### src/rtl/sd_spi_pkg.sv
// Shared constants and state encoding for the SD SPI-mode card responder.
package sd_spi_pkg;

  // Command indices understood by the responder.
  localparam logic [5:0] CMD0  = 6'd0;
  localparam logic [5:0] CMD8  = 6'd8;
  localparam logic [5:0] CMD17 = 6'd17;
  localparam logic [5:0] CMD41 = 6'd41;
  localparam logic [5:0] CMD55 = 6'd55;
  localparam logic [5:0] CMD58 = 6'd58;

  // Bytes placed on MISO.
  localparam logic [7:0] FILL_BYTE       = 8'hFF;
  localparam logic [7:0] TOKEN_START     = 8'hFE;
  localparam logic [7:0] R1_READY        = 8'h00;
  localparam logic [7:0] R1_IDLE         = 8'h01;
  localparam logic [7:0] R1_ILLEGAL      = 8'h04;
  localparam logic [7:0] R1_IDLE_ILLEGAL = 8'h05;

  // OCR returned by CMD58: powered up, CCS=1 (block addressed).
  localparam logic [31:0] OCR_VALUE = 32'hC0FF8000;

  // Each state names the source of the next byte to be loaded into MISO.
  typedef enum logic [2:0] {
    S_RX_CMD,
    S_NCR,
    S_RESP,
    S_RD_WAIT,
    S_TOKEN,
    S_DATA,
    S_CRC
  } state_t;

endpackage

### src/rtl/sd_spi_slave_shifter.sv
// SPI mode-0 slave byte shifter: synchronizers, SCK edge detect, bit counter,
// RX/TX shift registers. Reports whole received bytes and byte-boundary loads.
module sd_spi_slave_shifter (
  input  logic       clk,
  input  logic       reset_n,
  input  logic       spi_clk,
  input  logic       spi_mosi,
  input  logic       spi_cs_n,
  input  logic [7:0] tx_byte,
  output logic       spi_miso,
  output logic [7:0] rx_byte,
  output logic       byte_done,
  output logic       load_next,
  output logic       first_rise
);

  logic       sck_meta_q, sck_sync_q, sck_prev_q;
  logic       mosi_meta_q, mosi_sync_q;
  logic       cs_meta_q, cs_sync_q, cs_prev_q;
  logic [2:0] bit_cnt_q, bit_cnt_d;
  logic [7:0] rx_sr_q, rx_sr_d;
  logic [7:0] tx_sr_q, tx_sr_d;
  logic       byte_done_q, byte_done_d;
  logic       load_pend_q, load_pend_d;
  logic       sck_rise, sck_fall, cs_assert;

  // Edge strobes; shifting is frozen while CS_n is high.
  assign sck_rise   = sck_sync_q & ~sck_prev_q & ~cs_sync_q;
  assign sck_fall   = ~sck_sync_q & sck_prev_q & ~cs_sync_q;
  assign cs_assert  = cs_prev_q & ~cs_sync_q;
  assign first_rise = sck_rise && (bit_cnt_q == 3'd0);

  // Bit counting, RX capture and TX shift/load at the byte boundary.
  always_comb begin
    // NOTE: every variable gets a default first so no path infers a latch.
    bit_cnt_d   = bit_cnt_q;
    rx_sr_d     = rx_sr_q;
    tx_sr_d     = tx_sr_q;
    byte_done_d = 1'b0;
    load_pend_d = load_pend_q;
    load_next   = 1'b0;
    if (cs_assert) begin
      bit_cnt_d = 3'd0;
      load_next = load_pend_q;
    end else if (sck_rise) begin
      rx_sr_d   = {rx_sr_q[6:0], mosi_sync_q};
      bit_cnt_d = bit_cnt_q + 3'd1;
      if (bit_cnt_q == 3'd7) begin
        byte_done_d = 1'b1;
        load_pend_d = 1'b1;
      end
    end else if (sck_fall) begin
      if (load_pend_q) load_next = 1'b1;
      else             tx_sr_d   = {tx_sr_q[6:0], 1'b1};
    end
    if (load_next) begin
      tx_sr_d     = tx_byte;
      load_pend_d = 1'b0;
    end
  end

  // Synchronizers and shifter state.
  always_ff @(posedge clk or negedge reset_n) begin
    if (!reset_n) begin
      sck_meta_q  <= 1'b0;
      sck_sync_q  <= 1'b0;
      sck_prev_q  <= 1'b0;
      mosi_meta_q <= 1'b1;
      mosi_sync_q <= 1'b1;
      cs_meta_q   <= 1'b1;
      cs_sync_q   <= 1'b1;
      cs_prev_q   <= 1'b1;
      bit_cnt_q   <= 3'd0;
      rx_sr_q     <= 8'h00;
      tx_sr_q     <= 8'hFF;
      byte_done_q <= 1'b0;
      load_pend_q <= 1'b0;
    end else begin
      // NOTE: non-blocking assignments keep the synchronizer a real 2-flop chain.
      sck_meta_q  <= spi_clk;
      sck_sync_q  <= sck_meta_q;
      sck_prev_q  <= sck_sync_q;
      mosi_meta_q <= spi_mosi;
      mosi_sync_q <= mosi_meta_q;
      cs_meta_q   <= spi_cs_n;
      cs_sync_q   <= cs_meta_q;
      cs_prev_q   <= cs_sync_q;
      bit_cnt_q   <= bit_cnt_d;
      rx_sr_q     <= rx_sr_d;
      tx_sr_q     <= tx_sr_d;
      byte_done_q <= byte_done_d;
      load_pend_q <= load_pend_d;
    end
  end

  assign byte_done = byte_done_q;
  assign rx_byte   = rx_sr_q;
  // Raw CS_n also gates MISO so the line idles high without synchronizer lag.
  assign spi_miso  = (spi_cs_n | cs_sync_q) ? 1'b1 : tx_sr_q[7];

endmodule

### src/rtl/sd_spi_responder.sv
// SD card responder (SPI mode): decodes command frames, returns R1/R3/R7
// responses and streams CMD17 blocks from a byte-wide synchronous memory.
module sd_spi_responder
  import sd_spi_pkg::*;
#(
  parameter int ACMD41_BUSY_COUNT = 2,
  parameter int NCR_BYTES         = 1,
  parameter int READ_LATENCY      = 4
) (
  input  logic        clk,
  input  logic        reset_n,
  input  logic        spi_clk,
  input  logic        spi_mosi,
  input  logic        spi_cs_n,
  output logic        spi_miso,
  output logic        cmd_valid,
  output logic [5:0]  cmd_index,
  output logic [31:0] cmd_arg,
  output logic        idle_state,
  output logic        mem_rd_en,
  output logic [31:0] mem_block,
  output logic [8:0]  mem_offset,
  input  logic [7:0]  mem_rd_data
);

  localparam logic [7:0] NCR_LAST  = 8'(NCR_BYTES - 1);
  localparam logic [7:0] WAIT_LAST = 8'(READ_LATENCY - 1);
  localparam logic [7:0] BUSY_N    = 8'(ACMD41_BUSY_COUNT);

  state_t      state_q, state_d;
  logic [7:0]  cnt_q, cnt_d;
  logic [2:0]  frame_cnt_q, frame_cnt_d;
  logic [37:0] cmd_buf_q, cmd_buf_d;      // {index, argument}
  logic        cur_rx_q, cur_rx_d;        // byte on the wire was loaded in S_RX_CMD
  logic [39:0] resp_q, resp_d;            // response bytes, first byte in [39:32]
  logic [2:0]  resp_last_q, resp_last_d;
  logic        rd_go_q, rd_go_d;
  logic        cmd_valid_q, cmd_valid_d;
  logic [5:0]  cmd_index_q, cmd_index_d;
  logic [31:0] cmd_arg_q, cmd_arg_d;
  logic        idle_q, idle_d;
  logic        app_cmd_q, app_cmd_d;
  logic [7:0]  acmd_cnt_q, acmd_cnt_d;
  logic        mem_rd_en_q, mem_rd_en_d;
  logic [31:0] mem_block_q, mem_block_d;
  logic [8:0]  mem_offset_q, mem_offset_d;
  logic        rd_pend_q, rd_pend_d;
  logic [7:0]  rd_buf_q, rd_buf_d;
  logic [7:0]  tx_byte, rx_byte, acmd_inc, r1_now;
  logic        byte_done, load_next, first_rise;

  sd_spi_slave_shifter u_shifter (
    .clk        (clk),
    .reset_n    (reset_n),
    .spi_clk    (spi_clk),
    .spi_mosi   (spi_mosi),
    .spi_cs_n   (spi_cs_n),
    .tx_byte    (tx_byte),
    .spi_miso   (spi_miso),
    .rx_byte    (rx_byte),
    .byte_done  (byte_done),
    .load_next  (load_next),
    .first_rise (first_rise)
  );

  // Byte offered to the shifter at the next byte boundary.
  always_comb begin
    case (state_q)
      S_RESP:  tx_byte = resp_q[39:32];
      S_TOKEN: tx_byte = TOKEN_START;
      S_DATA:  tx_byte = rd_buf_q;
      default: tx_byte = FILL_BYTE;
    endcase
  end

  // Command capture/decode and per-byte sequencing of the reply stream.
  always_comb begin
    state_d      = state_q;
    cnt_d        = cnt_q;
    frame_cnt_d  = frame_cnt_q;
    cmd_buf_d    = cmd_buf_q;
    cur_rx_d     = cur_rx_q;
    resp_d       = resp_q;
    resp_last_d  = resp_last_q;
    rd_go_d      = rd_go_q;
    cmd_valid_d  = 1'b0;
    cmd_index_d  = cmd_index_q;
    cmd_arg_d    = cmd_arg_q;
    idle_d       = idle_q;
    app_cmd_d    = app_cmd_q;
    acmd_cnt_d   = acmd_cnt_q;
    mem_block_d  = mem_block_q;
    mem_offset_d = mem_offset_q;
    mem_rd_en_d  = first_rise && (state_q == S_DATA);
    rd_pend_d    = mem_rd_en_q;
    rd_buf_d     = rd_pend_q ? mem_rd_data : rd_buf_q;
    acmd_inc     = (acmd_cnt_q == 8'hFF) ? 8'hFF : acmd_cnt_q + 8'd1;
    r1_now       = {7'b0, idle_q};

    if (byte_done && cur_rx_q && (state_q == S_RX_CMD)) begin
      if (frame_cnt_q == 3'd0) begin
        if (rx_byte[7:6] == 2'b01) begin
          cmd_buf_d   = {rx_byte[5:0], 32'h0};
          frame_cnt_d = 3'd1;
        end
      end else if (frame_cnt_q != 3'd5) begin
        cmd_buf_d   = {cmd_buf_q[37:32], cmd_buf_q[23:0], rx_byte};
        frame_cnt_d = frame_cnt_q + 3'd1;
      end else begin
        // CRC byte received: the frame is complete.
        frame_cnt_d = 3'd0;
        cmd_valid_d = 1'b1;
        cmd_index_d = cmd_buf_q[37:32];
        cmd_arg_d   = cmd_buf_q[31:0];
        state_d     = S_NCR;
        cnt_d       = 8'd0;
        app_cmd_d   = 1'b0;
        rd_go_d     = 1'b0;
        resp_last_d = 3'd0;
        resp_d      = {R1_ILLEGAL | r1_now, 32'hFFFF_FFFF};
        case (cmd_buf_q[37:32])
          CMD0: begin
            idle_d     = 1'b1;
            acmd_cnt_d = 8'd0;
            resp_d     = {R1_IDLE, 32'hFFFF_FFFF};
          end
          CMD8: begin
            resp_d      = {R1_IDLE, 24'h000001, cmd_buf_q[7:0]};
            resp_last_d = 3'd4;
          end
          CMD55: begin
            app_cmd_d = 1'b1;
            resp_d    = {r1_now, 32'hFFFF_FFFF};
          end
          CMD41: begin
            if (app_cmd_q) begin
              acmd_cnt_d = acmd_inc;
              if (acmd_inc > BUSY_N) begin
                idle_d = 1'b0;
                resp_d = {R1_READY, 32'hFFFF_FFFF};
              end else begin
                resp_d = {R1_IDLE, 32'hFFFF_FFFF};
              end
            end
          end
          CMD58: begin
            resp_d      = {r1_now, OCR_VALUE};
            resp_last_d = 3'd4;
          end
          CMD17: begin
            if (idle_q) begin
              resp_d = {R1_IDLE_ILLEGAL, 32'hFFFF_FFFF};
            end else begin
              resp_d      = {R1_READY, 32'hFFFF_FFFF};
              mem_block_d = cmd_buf_q[31:0];
              rd_go_d     = 1'b1;
            end
          end
          default: ;
        endcase
      end
    end else if (load_next) begin
      cur_rx_d = (state_q == S_RX_CMD);
      case (state_q)
        S_NCR: begin
          if (cnt_q == NCR_LAST) begin
            state_d = S_RESP;
            cnt_d   = 8'd0;
          end else begin
            cnt_d = cnt_q + 8'd1;
          end
        end
        S_RESP: begin
          resp_d = {resp_q[31:0], FILL_BYTE};
          if (cnt_q == {5'b0, resp_last_q}) begin
            state_d = rd_go_q ? S_RD_WAIT : S_RX_CMD;
            cnt_d   = 8'd0;
          end else begin
            cnt_d = cnt_q + 8'd1;
          end
        end
        S_RD_WAIT: begin
          if (cnt_q == WAIT_LAST) begin
            state_d = S_TOKEN;
            cnt_d   = 8'd0;
          end else begin
            cnt_d = cnt_q + 8'd1;
          end
        end
        S_TOKEN: begin
          state_d      = S_DATA;
          mem_offset_d = 9'd0;
        end
        S_DATA: begin
          if (mem_offset_q == 9'd511) begin
            state_d      = S_CRC;
            mem_offset_d = 9'd0;
            cnt_d        = 8'd0;
          end else begin
            mem_offset_d = mem_offset_q + 9'd1;
          end
        end
        S_CRC: begin
          if (cnt_q == 8'd1) begin
            state_d = S_RX_CMD;
            cnt_d   = 8'd0;
          end else begin
            cnt_d = cnt_q + 8'd1;
          end
        end
        default: ;
      endcase
    end
  end

  // Transaction state register; only reset_n clears it.
  always_ff @(posedge clk or negedge reset_n) begin
    if (!reset_n) begin
      state_q      <= S_RX_CMD;
      cnt_q        <= 8'd0;
      frame_cnt_q  <= 3'd0;
      cmd_buf_q    <= '0;
      cur_rx_q     <= 1'b1;
      resp_q       <= '1;
      resp_last_q  <= 3'd0;
      rd_go_q      <= 1'b0;
      cmd_valid_q  <= 1'b0;
      cmd_index_q  <= 6'd0;
      cmd_arg_q    <= 32'd0;
      idle_q       <= 1'b1;
      app_cmd_q    <= 1'b0;
      acmd_cnt_q   <= 8'd0;
      mem_rd_en_q  <= 1'b0;
      mem_block_q  <= 32'd0;
      mem_offset_q <= 9'd0;
      rd_pend_q    <= 1'b0;
      rd_buf_q     <= 8'hFF;
    end else begin
      state_q      <= state_d;
      cnt_q        <= cnt_d;
      frame_cnt_q  <= frame_cnt_d;
      cmd_buf_q    <= cmd_buf_d;
      cur_rx_q     <= cur_rx_d;
      resp_q       <= resp_d;
      resp_last_q  <= resp_last_d;
      rd_go_q      <= rd_go_d;
      cmd_valid_q  <= cmd_valid_d;
      cmd_index_q  <= cmd_index_d;
      cmd_arg_q    <= cmd_arg_d;
      idle_q       <= idle_d;
      app_cmd_q    <= app_cmd_d;
      acmd_cnt_q   <= acmd_cnt_d;
      mem_rd_en_q  <= mem_rd_en_d;
      mem_block_q  <= mem_block_d;
      mem_offset_q <= mem_offset_d;
      rd_pend_q    <= rd_pend_d;
      rd_buf_q     <= rd_buf_d;
    end
  end

  assign cmd_valid  = cmd_valid_q;
  assign cmd_index  = cmd_index_q;
  assign cmd_arg    = cmd_arg_q;
  assign idle_state = idle_q;
  assign mem_rd_en  = mem_rd_en_q;
  assign mem_block  = mem_block_q;
  assign mem_offset = mem_offset_q;

endmodule

### config.mk
export PLATFORM = asap7
export DESIGN_NAME = sd_spi_responder
export DESIGN_NICKNAME = d
export VERILOG_FILES = /design/src/rtl/sd_spi_pkg.sv /design/src/rtl/sd_spi_slave_shifter.sv /design/src/rtl/sd_spi_responder.sv
export SDC_FILE = /design/constraint.sdc
export NUM_CORES = 1
export LEC_CHECK = 0
export ABC_AREA = 1
export BUFFER_PORTS_ARGS = -buffer_cell BUFx2_ASAP7_75t_R
export CORE_ASPECT_RATIO = 1.2
export CORE_MARGIN = 2.5
export CORE_UTILIZATION = 45
export CORNER = WC
export CTS_BUF_LIST = BUFx2_ASAP7_75t_R
export DETAILED_ROUTE_END_ITERATION = 10
export PLACE_DENSITY = 0.67
export SETUP_SLACK_MARGIN = 10.0
export SKIP_LAST_GASP = 1
export SLEW_MARGIN = 5
export SYNTH_ARGS = -nofsm -noshare
export SYNTH_HDL_FRONTEND = slang
export SYNTH_SLANG_ARGS = --single-unit
### constraint.sdc
# times in ps, capacitances in fF
create_clock -name clk -period 470 [get_ports clk]
set_clock_uncertainty 15 [all_clocks]
set_input_delay 47 -clock clk [delete_from_list [all_inputs] [get_ports clk]]
set_output_delay 47 -clock clk [all_outputs]
set_load 2 [all_outputs]
### asap7_excerpts/config.mk
# Some lines of asap7/config.mk
# A value set with ?= is a default, which the design's own settings replace.
export DONT_USE_CELLS          = *x1p*_ASAP7* *xp*_ASAP7*
export DONT_USE_CELLS          += SDF* ICG*
export PLACE_DENSITY ?= 0.60
export MIN_ROUTING_LAYER       ?= M2
export MIN_CLK_ROUTING_LAYER   ?= M4
export MAX_ROUTING_LAYER       ?= M7
### asap7_excerpts/tech.lef
# Some lines of asap7/lef/asap7_tech_1x_201209.lef
LAYER M2
  TYPE ROUTING ;
  DIRECTION HORIZONTAL ;
  WIDTH 0.018 ;
  PITCH 0.045 0.036 ;
END M2
LAYER M3
  TYPE ROUTING ;
  DIRECTION VERTICAL ;
  PITCH 0.036 ;
  WIDTH 0.018 ;
END M3
LAYER M4
  TYPE ROUTING ;
  DIRECTION HORIZONTAL ;
  PITCH 0.048 ;
  WIDTH 0.024 ;
END M4
LAYER M5
  TYPE ROUTING ;
  DIRECTION VERTICAL ;
  PITCH 0.048 ;
  WIDTH 0.024 ;
END M5
LAYER M6
  TYPE ROUTING ;
  DIRECTION HORIZONTAL ;
  PITCH 0.064 ;
  WIDTH 0.032 ;
END M6
LAYER M7
  TYPE ROUTING ;
  DIRECTION VERTICAL ;
  PITCH 0.064 ;
  WIDTH 0.032 ;
  TYPE ROUTING ;
  DIRECTION VERTICAL ;
END M7
# Some lines of asap7/lef/asap7sc7p5t_28_R_1x_220121a.lef
SITE asap7sc7p5t
  CLASS CORE ;
  SIZE 0.054 BY 0.270 ;
END asap7sc7p5t
### asap7_excerpts/setRC.tcl
# Some lines of asap7/setRC.tcl
# kohm/um and fF/um, for estimates until the routed wires are extracted.
set_layer_rc -layer M2 -resistance 4.62311E-02 -capacitance 1.84542E-01
set_layer_rc -layer M3 -resistance 3.63251E-02 -capacitance 1.53955E-01
set_layer_rc -layer M4 -resistance 2.03083E-02 -capacitance 1.89434E-01
set_layer_rc -layer M5 -resistance 1.93005E-02 -capacitance 1.71593E-01
set_layer_rc -layer M6 -resistance 1.18619E-02 -capacitance 1.76146E-01
set_layer_rc -layer M7 -resistance 1.25311E-02 -capacitance 1.47030E-01
set_wire_rc -signal -resistance 3.23151E-02 -capacitance 1.73323E-01
set_wire_rc -clock -resistance 5.13971E-02 -capacitance 1.44549E-01
### asap7_excerpts/cells.lib
/* An excerpt, not the whole library; the values are those that the flow read. Cells: for some kinds
   of gate, the type with the most instances after synthesis of the first run. It also covers part
   of the worst setup path after layout of the first run. Some of that path's arcs have their delay
   table, with only the index points near the path's slews and loads. Of an arc's conditions, only
   those that set its delay on the path are kept. The other tables are samples, cut to their first
   index points. Units and nominal conditions, the same in each file, are given once. Everything
   else is left out. */
/* asap7/lib/NLDM/asap7sc7p5t_AO_RVT_SS_nldm_211120.lib.gz */
library (asap7sc7p5t_AO_RVT_SS_nldm_211120) {
  delay_model : table_lookup;
  capacitive_load_unit (1,ff);
  leakage_power_unit : "1pW";
  time_unit : "1ps";
  voltage_unit : "1V";
  nom_temperature : 100;
  nom_voltage : 0.63;
  operating_conditions (PVT_0P63V_100C) {
    process : 1;
    temperature : 100;
    voltage : 0.63;
  }
  lu_table_template (delay_template_7x7_x1) {
    variable_1 : input_net_transition;
    variable_2 : total_output_net_capacitance;
  }
  power_lut_template (power_template_7x7_x1) {
    variable_1 : input_transition_time;
    variable_2 : total_output_net_capacitance;
  }
  cell (AO21x1_ASAP7_75t_R) {
    area : 0.08748;
    leakage_power () {
      value : 1595.57;
    }
    pin (Y) {
      direction : output;
      function : "(A1 * A2) + (B)";
      timing () {
        related_pin : "B";
        timing_sense : positive_unate;
        timing_type : combinational;
        when : "(!A1 * A2)";
        cell_rise (delay_template_7x7_x1) {
          index_1 ("10, 20, 40");
          index_2 ("0.72, 1.44, 2.88");
          values ( \
            "21.4816, 26.4092, 35.837", \
            "25.0036, 29.9268, 39.3891", \
            "30.6768, 35.6699, 45.143" \
          );
        }
        cell_fall (delay_template_7x7_x1) {
          index_1 ("10, 20, 40");
          index_2 ("0.72, 1.44");
          values ( \
            "32.5565, 37.1781", \
            "34.9007, 39.5338", \
            "39.6074, 44.2429" \
          );
        }
      }
      internal_power () {
        related_pin : "B";
        when : "(!A1 * !A2)";
        rise_power (power_template_7x7_x1) {
          index_1 ("5, 10");
          index_2 ("0.72, 1.44, 2.88");
          values ( \
            "0.0825674, 0.085276, 0.087346", \
            "0.0801757, 0.0829891, 0.0852547" \
          );
        }
      }
    }
    pin (A1) {
      direction : input;
      capacitance : 0.514506;
    }
    pin (A2) {
      direction : input;
      capacitance : 0.528252;
    }
    pin (B) {
      direction : input;
      capacitance : 0.529141;
    }
  }
}
/* asap7/lib/NLDM/asap7sc7p5t_INVBUF_RVT_SS_nldm_220122.lib.gz */
library (asap7sc7p5t_INVBUF_RVT_SS_nldm_211120) {
  lu_table_template (delay_template_7x7_x1) {
    variable_1 : input_net_transition;
    variable_2 : total_output_net_capacitance;
  }
  cell (BUFx12f_ASAP7_75t_R) {
    area : 0.26244;
    pin (Y) {
      direction : output;
      function : "A";
      timing () {
        related_pin : "A";
        timing_sense : positive_unate;
        timing_type : combinational;
        cell_fall (delay_template_7x7_x1) {
          index_1 ("20, 40");
          index_2 ("5.76, 11.52, 23.04");
          values ( \
            "29.0593, 32.5401, 38.3437", \
            "35.9052, 39.4659, 45.3064" \
          );
        }
      }
    }
    pin (A) {
      direction : input;
      capacitance : 2.17579;
    }
  }
  cell (INVx1_ASAP7_75t_R) {
    area : 0.04374;
    leakage_power () {
      value : 707.158;
    }
    pin (Y) {
      direction : output;
      function : "!A";
    }
    pin (A) {
      direction : input;
      capacitance : 0.578766;
    }
  }
}
/* asap7/lib/NLDM/asap7sc7p5t_SEQ_RVT_SS_nldm_220123.lib */
library (asap7sc7p5t_SEQ_RVT_SS_nldm_220123) {
  lu_table_template (delay_template_7x7) {
    variable_1 : input_net_transition;
    variable_2 : total_output_net_capacitance;
  }
  power_lut_template (passive_power_template_7x1) {
    variable_1 : input_transition_time;
  }
  cell (DFFASRHQNx1_ASAP7_75t_R) {
    area : 0.37908;
    leakage_power () {
      value : 4004.39;
    }
    pin (QN) {
      direction : output;
      function : "IQN";
      timing () {
        related_pin : "CLK";
        timing_sense : non_unate;
        timing_type : rising_edge;
        cell_rise (delay_template_7x7) {
          index_1 ("40, 80, 160");
          index_2 ("2.88, 5.76");
          values ( \
            "109.524, 131.846", \
            "120.426, 142.748", \
            "135.837, 158.144" \
          );
        }
      }
    }
    pin (CLK) {
      direction : input;
      capacitance : 0.433982;
      internal_power () {
        when : "(!D * !RESETN * !SETN * !QN)";
        rise_power (passive_power_template_7x1) {
          index_1 ("5, 10");
          values ( \
            "0.212268, 0.210696" \
          );
        }
      }
    }
    pin (D) {
      direction : input;
      capacitance : 0.527811;
    }
    pin (RESETN) {
      direction : input;
      capacitance : 0.704025;
    }
    pin (SETN) {
      direction : input;
      capacitance : 1.02641;
    }
    ff (IQN,IQNN) {
      clear : "!SETN";
      clocked_on : "CLK";
      next_state : "!D";
      preset : "!RESETN";
    }
  }
}
/* asap7/lib/NLDM/asap7sc7p5t_SIMPLE_RVT_SS_nldm_211120.lib.gz */
library (asap7sc7p5t_SIMPLE_RVT_SS_nldm_211120) {
  lu_table_template (delay_template_7x7_x1) {
    variable_1 : input_net_transition;
    variable_2 : total_output_net_capacitance;
  }
  cell (NAND2x1_ASAP7_75t_R) {
    area : 0.08748;
    pin (Y) {
      direction : output;
      function : "(!A) + (!B)";
      timing () {
        related_pin : "B";
        timing_sense : negative_unate;
        timing_type : combinational;
        cell_rise (delay_template_7x7_x1) {
          index_1 ("20, 40, 80");
          index_2 ("1.44, 2.88");
          values ( \
            "22.3197, 31.8669", \
            "29.3877, 39.2225", \
            "39.3122, 52.6255" \
          );
        }
      }
    }
    pin (A) {
      direction : input;
      capacitance : 0.924899;
    }
    pin (B) {
      direction : input;
      capacitance : 0.924444;
    }
  }
  cell (NOR2x1_ASAP7_75t_R) {
    area : 0.08748;
    pin (Y) {
      direction : output;
      function : "(!A * !B)";
      timing () {
        related_pin : "B";
        timing_sense : negative_unate;
        timing_type : combinational;
        cell_rise (delay_template_7x7_x1) {
          index_1 ("20, 40");
          index_2 ("0.72, 1.44, 2.88");
          values ( \
            "16.5138, 21.2471, 30.6211", \
            "20.4932, 26.8619, 36.9603" \
          );
        }
      }
    }
    pin (A) {
      direction : input;
      capacitance : 0.940205;
    }
    pin (B) {
      direction : input;
      capacitance : 0.955654;
    }
  }
  cell (NOR2x2_ASAP7_75t_R) {
    area : 0.1458;
    pin (Y) {
      direction : output;
      function : "(!A * !B)";
      timing () {
        related_pin : "A";
        timing_sense : negative_unate;
        timing_type : combinational;
        cell_rise (delay_template_7x7_x1) {
          index_1 ("20, 40, 80");
          index_2 ("1.44, 2.88");
          values ( \
            "18.1916, 22.9273", \
            "21.93, 27.5243", \
            "26.4577, 33.5723" \
          );
        }
      }
    }
    pin (A) {
      direction : input;
      capacitance : 1.81013;
    }
    pin (B) {
      direction : input;
      capacitance : 1.92722;
    }
  }
}
* Cells and area after synthesis of the first run, for the excerpt's cell types
** Instances and area
- DFFASRHQNx1 :: count 224, area of all instances 84.914 sq um
- INVx1 :: count 195, area of all instances 8.529 sq um
- AO21x1 :: count 172, area of all instances 15.047 sq um
- NOR2x1 :: count 157, area of all instances 13.734 sq um
- NAND2x1 :: count 60, area of all instances 5.249 sq um
- NOR2x2 :: count 1, area of all instances 0.146 sq um
- other types (31) :: count 327, area of all instances 34.628 sq um
- all cells :: count 1136, area of all instances 162.246 sq um

* Worst setup path after layout of the first run, arc by arc
With extracted wires. A load is pins plus wire; the timer also models wire resistance, so a delay can differ from the table's value at that load.
** Launch
- Kind :: register to register
- Clock arrival at the launching flip-flop :: 146.5 ps
** Arc by arc
- DFFASRHQNx1 :: timing arc CLK to QN, edge in and out rise to rise, input wire delay 0.0 ps, input slew 44.9 ps, fanout 4, load 3.59 fF, cell delay 116.3 ps
- NOR2x1 :: timing arc A to Y, edge in and out rise to fall, input wire delay 0.2 ps, input slew 73.2 ps, fanout 2, load 2.27 fF, cell delay 42.7 ps
- NAND2x1 :: timing arc B to Y, edge in and out fall to rise, input wire delay 0.2 ps, input slew 43.5 ps, fanout 2, load 2.13 fF, cell delay 35.0 ps
- NOR2x1 :: timing arc A to Y, edge in and out rise to fall, input wire delay 0.1 ps, input slew 43.5 ps, fanout 2, load 2.50 fF, cell delay 34.9 ps
- NOR2x2 :: timing arc A to Y, edge in and out fall to rise, input wire delay 0.2 ps, input slew 38.0 ps, fanout 2, load 2.58 fF, cell delay 25.9 ps
- NOR2x2 :: timing arc B to Y, edge in and out rise to fall, input wire delay 0.2 ps, input slew 28.8 ps, fanout 2, load 4.22 fF, cell delay 25.6 ps
- BUFx12f :: timing arc A to Y, edge in and out fall to fall, input wire delay 0.4 ps, input slew 31.2 ps, fanout 10, load 10.36 fF, cell delay 34.1 ps
- AO21x1 :: timing arc B to Y, edge in and out fall to fall, input wire delay 4.0 ps, input slew 23.1 ps, fanout 1, load 1.05 fF, cell delay 37.7 ps
- NOR2x1 :: timing arc B to Y, edge in and out fall to rise, input wire delay 0.1 ps, input slew 20.0 ps, fanout 1, load 0.64 fF, cell delay 16.0 ps
- AO21x1 :: timing arc B to Y, edge in and out rise to rise, input wire delay 0.0 ps, input slew 22.6 ps, fanout 1, load 0.60 fF, cell delay 24.9 ps
** End of the path
- Arrival time :: 545.0 ps
- Data required time :: 562.0 ps
- Setup slack :: 17.0 ps

==> results.json, run 1 <==
{
  "status": "completed",
  "yosys.area.top_type": "DFFASRHQNx1",
  "period_needed_ps": 453.0,
  "max_clock_freq_mhz": 2208,
  "clk_latency_ps": 147,
  "synth_cell_types": 37,
  "slew_headroom_pct": 33.48,
  "die_height_um": 25.80,
  "reg2reg_slack_ps": 17,
  "cts_tree": "done",
  "root_buffer": "BUFx2",
  "start_util_pct": 45.76,
  "yosys-top-cells-area": "DFFASRHQNx1 52%, AO21x1 9.3%, NOR2x1 8.5%",
  "crit_slowest_cell": "DFFASRHQNx1",
  "dr_wl_m4_um": 370,
  "gp_congestion": 0.5410,
  "io_buffers": 95,
  "cp_cell_sequence": "NOR2x1 -> NAND2x1 -> NOR2x1 -> NOR2x2 -> NOR2x2 -> BUFx12f -> AO21x1 -> NOR2x1 -> AO21x1",
  "cts_num_sinks": 224,
  "post_drt_wl_per_cell_um": 1.884,
  "vias_per_cell": 6.265,
  "routed_wirelength_mm": 3.353,
  "holdCritPathClass": "in -> reg",
  "end_kind": "flip-flop",
  "final_layout_size_suffix_gt1_share_pct": 26.29,
  "setup_viol_count_final": 0,
  "clkTransAtPathRegs_ps": 45,
  "track_usage_pct": 7.013,
  "die-area_um2": 576.2,
  "worst_setup_path_start_kind": "flip-flop",
  "ir_drop_uv": 930.4,
  "crit_type": "reg -> reg",
  "slowest_delay_ps": 116,
  "ys_seq_area_share_pct": 52.34,
  "place_ws_ps": 3.853,
  "cts_buffers": 40,
  "drt-m2-wl_mm": 1.150,
  "grt_max_degree": 49,
  "synthArstFlopShare_pct": 100.0,
  "crit_required_ps": 562,
  "power.leakage_nw": 2378,
  "hold_viol_final": 0,
  "cp_top_family": "simple AND/OR/NAND/NOR gates",
  "nFillCells": 1867,
  "synth_area_um2": 162.2,
  "drv_slew": 0,
  "vias": 11150,
  "rsz0062_at_grt": "true",
  "die_width_um": 22.33,
  "grt_pass1_wl_mm": 5.380,
  "crit_top_cell": "NOR2x1",
  "synth_common_cells": "224 x DFFASRHQNx1, 195 x INVx1, 172 x AO21x1",
  "nNetsFinal": 1614,
  "clockBufferDepth": 3,
  "finalCritPeriodShare_pct": 96.38,
  "diodes": 0,
  "worst_slack_ps": 17.01,
  "core_region_area_um2": 354.6,
  "synth_cells": 1136,
  "worst_pin_slew_ps": 212.9,
  "drtAntennaViolNets": 0,
  "holdWs_ps": 22.08,
  "p_per_area_nw_per_um2": 2887,
  "synth_top_area_share_pct": 52.34,
  "crit_buf_inv": 1,
  "syn_avg_cell_area_um2": 0.1428,
  "synthFlopType": "DFFASRHQNx1",
  "drt_iter0_drc": 266,
  "synth-seq-cells": 224,
  "crit_arrival_ps": 545,
  "grt_pass1_vias": 10510,
  "syn_to_final_growth_pct": 22.82,
  "io_pins": 96,
  "route.m3.wl_mm": 1.755,
  "path_max_fanout": 10,
  "dr.pass1.iters": 3,
  "drc": 0,
  "synth_warnings": 1,
  "grt.overflow.total": 0,
  "cts-htree-levels": 2,
  "hpwl_mm": 2.414,
  "row_count": 76,
  "maxCapViolCount": 0,
  "yosysMostFrequentCell": "DFFASRHQNx1"
}
==> flip-flops by register name (all words and copies together) (netlist names), 9 cells and up <==
name        count
resp_q         40
cmd_buf_q      38
cmd_arg        32
mem_block      32
mem_offset      9
==> per-layer routing <==
metal	up-vias	part of all wire, %	track usage, %
M1	4320	-	-
M2	6181	34	14.40
M3	542	52	15.27
M4	109	11	2.985
M5	0	2.3	1.338
M6	0	0	0
M7	-	0	0
==> placed cells by master (no fill, tap or decap), types with 3 or more instances in the layout <==
cell type,synthesis,routed
AND2x2,17,16
INVx2,10,20
BUFx6f,1,9
OAI22x1,14,14
DFFASRHQNx1,224,224
AOI211x1,3,3
NOR2x1,157,151
BUFx8,0,3
OA21x2,26,26
INVx1,195,185
NAND2x2,4,12
OR2x2,3,3
BUFx2,36,275
AND3x1,65,59
AND3x2,1,5
NOR3x1,3,3
INVx3,1,5
NAND3x1,10,9
BUFx4f,5,4
AOI21x1,23,23
OAI21x1,55,55
BUFx5,0,3
XOR2x2,9,9
OR3x1,10,10
NOR2x2,1,7
AO221x1,7,7
NAND2x1,60,53
AO21x1,172,172
BUFx3,12,17
TIEHIx1,1,224
==> cell families after synthesis <==
| family | count (synthesis) | synth area share (%) |
|---|---|---|
| AO/OA/AOI/OAI | 306 | 19.27 |
| XOR/XNOR | 10 | 0.9885 |
| buffers and inverters | 260 | 8.375 |
| flip-flops | 224 | 52.34 |
| other | 1 | 0.02696 |
| AND/OR/NAND/NOR | 335 | 19.01 |
==> path summary, 6_finish.rpt <==
check,start,endpoint,cells after the start
setup / recovery,cmd_buf_q[37]$_DFFE_PN0P_,resp_q[28]$_DFFE_PN1P_,9
hold / removal,mem_rd_data[5],rd_buf_q[5]$_DFFE_PN1P_,6
setup reg to reg,cmd_buf_q[37]$_DFFE_PN0P_,resp_q[28]$_DFFE_PN1P_,9
hold reg to reg,u_shifter.sck_meta_q$_DFF_PN0_,u_shifter.sck_sync_q$_DFF_PN0_,1
max in group asynchronous,reset_n,idle_state$_DFFE_PN1P_,8
min in group asynchronous,reset_n,mem_block[13]$_DFFE_PN0P_,6
==> metrics by stage <==
| stage | instances | cell area [um2] | power [W] | utilization [%] | setup TNS (ps) |
|---|---|---|---|---|---|
| floorplan | 1359 | 173.1 | 0.0002989 | - | -41.12 |
| global placement | 1623 | 185.9 | 0.0003148 | 52.44 | 0 |
| detailed placement | 1623 | 185.9 | 0.0003151 | 52.44 | 0 |
| CTS | 1758 | 196.8 | 0.0005781 | 55.51 | 0 |
| global route | 1780 | 199.3 | 0.0006020 | 56.20 | 0 |
| finish | 1780 | 199.3 | 0.0005753 | 56.20 | 0 |
==> where the power goes <==
part / switching, W / total, W / internal, W
Combinational: 0.0000303 / 0.0000478 / 0.0000155
Sequential: 0.00000608 / 0.000266 / 0.000259
Clock: 0.000158 / 0.000262 / 0.000104
==> area by class of cell <==
cell class | count | area [um2] | share of cell area (%)
clock buffers | 62 | 4.520 | 2.268
clock inverters | 7 | 0.4082 | 0.2049
inverters | 206 | 9.506 | 4.771
multi-input cells | 652 | 65.09 | 32.66
flip-flops and latches | 224 | 84.91 | 42.61
well taps | 152 | 4.432 | 2.224
tie cells | 224 | 9.798 | 4.917
repair buffers | 253 | 20.60 | 10.34
==> tightest hold or removal path, delay by kind of cell <==
family	cells	cell delay (ps)
buf+inv	5	128
compound gates	1	34
==> repair_timing <==
action | 4_1_cts | 5_1_grt
setup endpoints to repair | 108 | 127
hold buffers | 52 | 5
hold endpoints to repair | 227 | 29
pin swaps | 5 | 6
setup buffers | 12 | 17
gates cloned | 2 | 0
Power figures use the tool's default switching activity.
==> run 2, diff against run 1 <==
--- a/config.mk
+++ b/config.mk
@@ -21,2 +21,3 @@
 export SYNTH_HDL_FRONTEND = slang
 export SYNTH_SLANG_ARGS = --single-unit
+export TNS_END_PERCENT = 10
--- a/constraint.sdc
+++ b/constraint.sdc
@@ -4,3 +4,3 @@
 set_input_delay 47 -clock clk [delete_from_list [all_inputs] [get_ports clk]]
 set_output_delay 47 -clock clk [all_outputs]
-set_load 2 [all_outputs]
+set_load 5 [all_outputs]
==> run 2 against run 1 <==
  * Sequential share of layout area shrank 0.26 points
  * Critical path depth is the same
  * Cell count grew 1.1%
  * First-iteration DRC count grew 7.5%
  * Register-to-register slack lost 14 ps
  * Combinational power grew 2%
  * Non-clock buffer count grew 22
  * Global-route usage grew 0.096 points
  * Count of clock-buffer cells in the layout shrank 8
  * Maximum frequency shrank 2.9%
  * Power shrank 0.22%
==> results.json, run 2 (synthesis gave the netlist of run 1 again) <==
{
  "status": "completed",
  "slew_headroom_pct": 33.10,
  "cts_tree": "done",
  "cp_cell_sequence": "AND3x2 -> NAND2x2 -> INVx2 -> OA21x2 -> NAND2x2 -> INVx2 -> BUFx5 -> AND3x1 -> AO21x1",
  "power.leakage_nw": 2427,
  "grt_pass1_vias": 10640,
  "core_region_area_um2": 354.6,
  "end_kind": "flip-flop",
  "reg_top3": "resp_q x40, cmd_buf_q x38",
  "r2r_end": "cmd_buf_q[29]$_DFFE_PN0P_",
  "root_buffer": "BUFx2",
  "clkTransAtPathRegs_ps": 41,
  "mostFrequentLayoutCells": "283 x BUFx2, 224 x DFFASRHQNx1, 224 x TIEHIx1, 184 x INVx1, 172 x AO21x1",
  "path_max_fanout": 20,
  "hold_depth": 6,
  "track_usage_pct": 7.109,
  "cts-htree-levels": 2,
  "crit_arrival_ps": 560,
  "worst_pin_slew_ps": 214.1,
  "grt_busiest_layer": "M3",
  "crit_slowest_cell": "DFFASRHQNx1",
  "worstHoldStart": "mem_rd_data[0]",
  "nFillCells": 1909,
  "reg2reg_slack_ps": 3,
  "crit_required_ps": 563,
  "reg2reg_depth": 9,
  "holdPathEnd": "rd_buf_q[0]$_DFFE_PN1P_",
  "start_util_pct": 45.76,
  "die-area_um2": 576.2,
  "drt_iter0_drc": 286,
  "multi_input_area_um2": 64.49,
  "worst_slack_ps": 3.422,
  "holdWs_ps": 17.04,
  "seqCellArea_um2": 84.91,
  "holdCritPathClass": "in -> reg",
  "hold_viol_final": 0,
  "worst_setup_path_start_kind": "flip-flop",
  "final_layout_size_suffix_gt1_share_pct": 26.88,
  "vias": 11400,
  "cts_buffers": 41,
  "crit_start": "state_q[1]$_DFFE_PN0P_",
  "clk_latency_ps": 155,
  "routed_wirelength_mm": 3.436,
  "syn_to_final_growth_pct": 23.56,
  "slowest_delay_ps": 93,
  "largest_register_ffs": 40,
  "use_m3_pct": 15.24,
  "gp_congestion": 0.5330,
  "place_ws_ps": 7.097,
  "maxCapViolCount": 0,
  "io_pins": 96,
  "drtAntennaViolNets": 0,
  "setup_viol_count_final": 0,
  "grt_max_degree": 68,
  "nNetsFinal": 1637,
  "vias_per_cell": 6.332,
  "rsz0062_at_grt": "true",
  "row_count": 76,
  "layout_commonest_cell": "BUFx2",
  "cts_num_sinks": 224,
  "regToRegStartpoint": "state_q[1]$_DFFE_PN0P_",
  "diodes": 0,
  "max_clock_freq_mhz": 2143,
  "period_needed_ps": 466.6,
  "dr.pass1.iters": 5,
  "die_width_um": 22.33,
  "hpwl_mm": 2.427,
  "grt.overflow.total": 0,
  "largest-register": "resp_q",
  "tns_ps": 0,
  "clockBufferDepth": 3,
  "post_drt_wl_per_cell_um": 1.909,
  "ir_drop_uv": 1058,
  "gr-usage-m2_pct": 14.72,
  "grt_pass1_wl_mm": 5.481,
  "p_per_area_nw_per_um2": 2863,
  "drc": 0,
  "crit_type": "reg -> reg",
  "drv_slew": 0,
  "finalCritPeriodShare_pct": 99.27,
  "grt_use_m4_pct": 3.065,
  "io_buffers": 95,
  "p_total_w": 0.0005740,
  "die_height_um": 25.80
}
-- run 2: cell count changes in the layout (fill, tap and decap cells not counted), moves of 2 or more --
cell and change:
BUFx6f +10, BUFx2 +8, INVx2 +7, NOR2x1 +3
NOR2x2 -3, AND3x1 +2, AND3x4 -2, BUFx4f -2
-- run 2: worst max path at each step --
stage                                                   to  slack (ps)
after floorplan                       cnt_q[2]$_DFFE_PN0P_          -6
after global placement              resp_q[25]$_DFFE_PN1P_           7
after detailed placement  u_shifter.tx_sr_q[4]$_DFFE_PN1P_           7
after CTS                             cnt_q[6]$_DFFE_PN0P_           1
after global routing             cmd_buf_q[29]$_DFFE_PN0P_          -8
final                            cmd_buf_q[29]$_DFFE_PN0P_           3
-- run 2: layout make-up --
type,instances,area share [%]
inverter,206,4.705
timing repair buffer,275,11.29
clock inverter,13,0.4218
clock buffer,54,1.964
sequential,224,42.36
tie,224,4.887
multi-input combinational,652,32.17
tap,152,2.211
-- run 2: worst max-delay path: cells and delay by family (launching register included) --
family / cells / cell delay, ps
and+or+nand+nor: 4 / 142
DFF: 1 / 93
AOI/OAI and AO/OA: 2 / 76
buffers and inverters: 3 / 92
-- run 2: power by group --
part	total, W	leakage (nW)	switching, W	internal, W
Clock	0.000259	62.2	0.000163	0.0000957
Sequential	0.000266	413	0.00000628	0.000259
Combinational	0.0000489	1950	0.0000308	0.0000161
-- run 2: timing repair --
item / in CTS / in global routing
endpoints found under the setup margin: 76 / 153
cloned: 4 / 1
setup buffers: 13 / 16
hold endpoints to repair: 224 / 8
hold buffers: 53 / 8
pin swaps: 8 / 4
-- run 2: layer usage --
layer / wire length [um] / up-vias / share of wire, %
M1: - / 4364 / -
M2: 1170 / 6352 / 34
M3: 1801 / 573 / 52
M4: 374 / 107 / 11
M5: 90 / 2 / 2.6
M6: 0 / 0 / 0
M7: 0 / - / 0
-- run 2: through the flow --
stage          area, um2  utilization [%]  std cells
2_1_floorplan      172.5                -       1359
3_3_place_gp       187.2            52.79       1638
3_5_place_dp       187.2            52.79       1638
4_1_cts            197.9            55.82       1775
5_1_grt            200.5            56.54       1800
6_report           200.5            56.54       1800
==> run 3, diff against run 2 <==
--- a/config.mk
+++ b/config.mk
@@ -7,4 +7,5 @@
 export LEC_CHECK = 0
 export ABC_AREA = 1
+export ABC_CLOCK_PERIOD_IN_PS = 470
 export BUFFER_PORTS_ARGS = -buffer_cell BUFx2_ASAP7_75t_R
 export CORE_ASPECT_RATIO = 1.2
--- a/constraint.sdc
+++ b/constraint.sdc
@@ -4,3 +4,3 @@
 set_input_delay 47 -clock clk [delete_from_list [all_inputs] [get_ports clk]]
 set_output_delay 47 -clock clk [all_outputs]
-set_load 5 [all_outputs]
+set_load 10 [all_outputs]
==> run 3 against run 2 <==
  * Via count down 0.80%
  * Setup slack better by 2.9 ps
  * Flip-flop and latch count stayed put
  * First-iteration DRC count decreased by 4.5%
  * Sequential share of layout area is 0.39 points higher
  * Combinational power hardly changed
  * Non-clock buffer count down 14
  * Die area is the same
  * Power fell by 3.1%
  * Global-route usage down 0.18 points
  * Critical endpoint is now mem_block[20]$_DFFE_PN0P_
  * Largest power group unchanged
==> results.json, run 3 (synthesis gave the netlist of run 1 again) <==
{
  "track_usage_pct": 6.925,
  "die-area_um2": 576.2,
  "drv_slew": 0,
  "grt.overflow.total": 0,
  "die_width_um": 22.33,
  "p_per_area_nw_per_um2": 2802,
  "cts_num_sinks": 224,
  "crit_start": "cmd_buf_q[32]$_DFFE_PN0P_",
  "dr_wl_m4_um": 361,
  "route.m3.wl_mm": 1.748,
  "p_int_w": 0.0003649,
  "io_pins": 96,
  "dr.pass1.iters": 4,
  "worst_pin_slew_ps": 210.4,
  "grt_max_degree": 78,
  "diodes": 0,
  "drtAntennaViolNets": 0,
  "p_sw_w": 0.0001892,
  "drt_iter0_drc": 273,
  "crit_type": "reg -> reg",
  "regToRegStartpoint": "cmd_buf_q[32]$_DFFE_PN0P_",
  "swShare_pct": 34.00,
  "root_buffer": "BUFx2",
  "reg_top3": "resp_q x40, cmd_buf_q x38",
  "cts_tree": "done",
  "drc": 0,
  "core_region_area_um2": 354.6,
  "dp.cells": 1641,
  "post_drt_wl_per_cell_um": 1.899,
  "row_count": 76,
  "status": "completed",
  "maxCapViolCount": 0,
  "gp_congestion": 0.5474,
  "nFillCells": 1910,
  "power.leakage_nw": 2376,
  "cts_buffers": 40,
  "io_buffers": 95,
  "crit_arrival_ps": 558,
  "vias": 11310,
  "die_height_um": 25.80,
  "end_kind": "flip-flop",
  "holdWs_ps": 18.76,
  "start_util_pct": 45.76,
  "slowest_delay_ps": 121,
  "clockBufferDepth": 3,
  "worstHoldStart": "mem_rd_data[6]",
  "period_needed_ps": 463.7,
  "largest-register": "resp_q",
  "slew_headroom_pct": 34.25,
  "layout_commonest_cell": "BUFx2",
  "grt_pass1_vias": 10470,
  "cts-htree-levels": 2,
  "crit_top_cell": "BUFx6f",
  "instances_no_fill": 1778,
  "utilization_pct": 56.02,
  "rsz0062_at_grt": "true",
  "holdCritPathClass": "in -> reg",
  "crit_slowest_cell": "DFFASRHQNx1",
  "routed_wirelength_mm": 3.376,
  "vias_per_cell": 6.359,
  "final_layout_size_suffix_gt1_share_pct": 25.77,
  "clkTransAtPathRegs_ps": 41,
  "ir_drop_uv": 1157,
  "clk_latency_ps": 145,
  "power_frac_comb_pct": 8.8,
  "setup_viol_count_final": 0,
  "grt_pass1_wl_mm": 5.350,
  "max_clock_freq_mhz": 2157,
  "cp_cell_sequence": "BUFx2 -> NOR2x1 -> NAND3x1 -> INVx1 -> AND3x2 -> BUFx6f -> BUFx6f -> AO21x1",
  "nNetsFinal": 1622,
  "largest_register_ffs": 40,
  "finalCritPeriodShare_pct": 98.65,
  "hold_viol_final": 0,
  "syn_to_final_growth_pct": 22.42,
  "hpwl_mm": 2.424,
  "crit_buf_inv": 4,
  "path_max_fanout": 14,
  "clockPowerShare_pct": 43.4,
  "mostFrequentLayoutCells": "273 x BUFx2, 224 x DFFASRHQNx1, 224 x TIEHIx1, 186 x INVx1, 172 x AO21x1",
  "crit_required_ps": 564,
  "drt-m2-wl_mm": 1.168,
  "cp_top_family": "buffers and inverters",
  "seqPwrFrac_pct": 47.8,
  "worst_setup_path_start_kind": "flip-flop"
}
-- run 3: worst register-to-register path: stages (launching register included) --
cell	delay [ps]
DFFASRHQNx1	121
BUFx2	53
NOR2x1	30
NAND3x1	22
INVx1	16
AND3x2	55
BUFx6f	39
BUFx6f	42
AO21x1	37
-- run 3: metrics by stage --
step	instance area (um2)	total power (W)	setup WS, ps	TNS, ps
after detailed placement	187.6	0.0003166	-2.132	-8.124
final	198.6	0.0005565	6.327	0
after global placement	187.6	0.0003164	4.609	0
after global routing	198.6	0.0005805	-3.640	-27.14
after CTS	196.3	0.0005589	-0.4121	-0.4121
after floorplan	172.5	0.0002996	-6.445	-192.6
-- run 3: cell type report --
| type | count | area (um2) | share of cell area, % |
|---|---|---|---|
| clock buffers | 53 | 3.864 | 1.945 |
| tie cells | 224 | 9.798 | 4.933 |
| flip-flops and latches | 224 | 84.91 | 42.75 |
| well taps | 152 | 4.432 | 2.232 |
| clock inverters | 6 | 0.3499 | 0.1762 |
| multi-input cells | 652 | 64.50 | 32.47 |
| inverters | 206 | 9.433 | 4.749 |
| repair buffers | 261 | 21.33 | 10.74 |
-- run 3: final timing paths --
check / end / slack (ps) / cells past startpoint
setup / recovery: mem_block[20]$_DFFE_PN0P_ / 6 / 8
hold / removal: rd_buf_q[6]$_DFFE_PN1P_ / 19 / 6
max in group asynchronous: u_shifter.cs_sync_q$_DFF_PN1_ / 204 / 8
hold reg to reg: u_shifter.sck_sync_q$_DFF_PN0_ / 41 / 1
min in group asynchronous: cmd_buf_q[22]$_DFFE_PN0P_ / 33 / 6
setup reg to reg: mem_block[20]$_DFFE_PN0P_ / 6 / 8
-- run 3: per-layer routing --
metal  part of all wire (%)  GRT usage, %
M7                        0             0
M6                        0             0
M5                      2.9         1.572
M4                       11         2.945
M3                       52         14.73
M2                       35         14.41
-- run 3: repair_timing --
| action | in CTS | in global routing |
|---|---|---|
| endpoints found under the setup margin | 120 | 163 |
| gates cloned | 0 | 2 |
| pin swaps | 1 | 10 |
| endpoints found under the hold margin | 235 | 17 |
| setup buffers | 5 | 15 |
| hold buffers | 52 | 4 |
-- run 3: power by group through the flow --
stage	Clock, W	Combinational, W	Sequential [W]
floorplan	0	0.0000267	0.000273
global placement	0	0.0000427	0.000274
detailed placement	0	0.0000430	0.000274
CTS	0.000245	0.0000481	0.000266
global route	0.000262	0.0000525	0.000266
finish	0.000241	0.0000490	0.000266
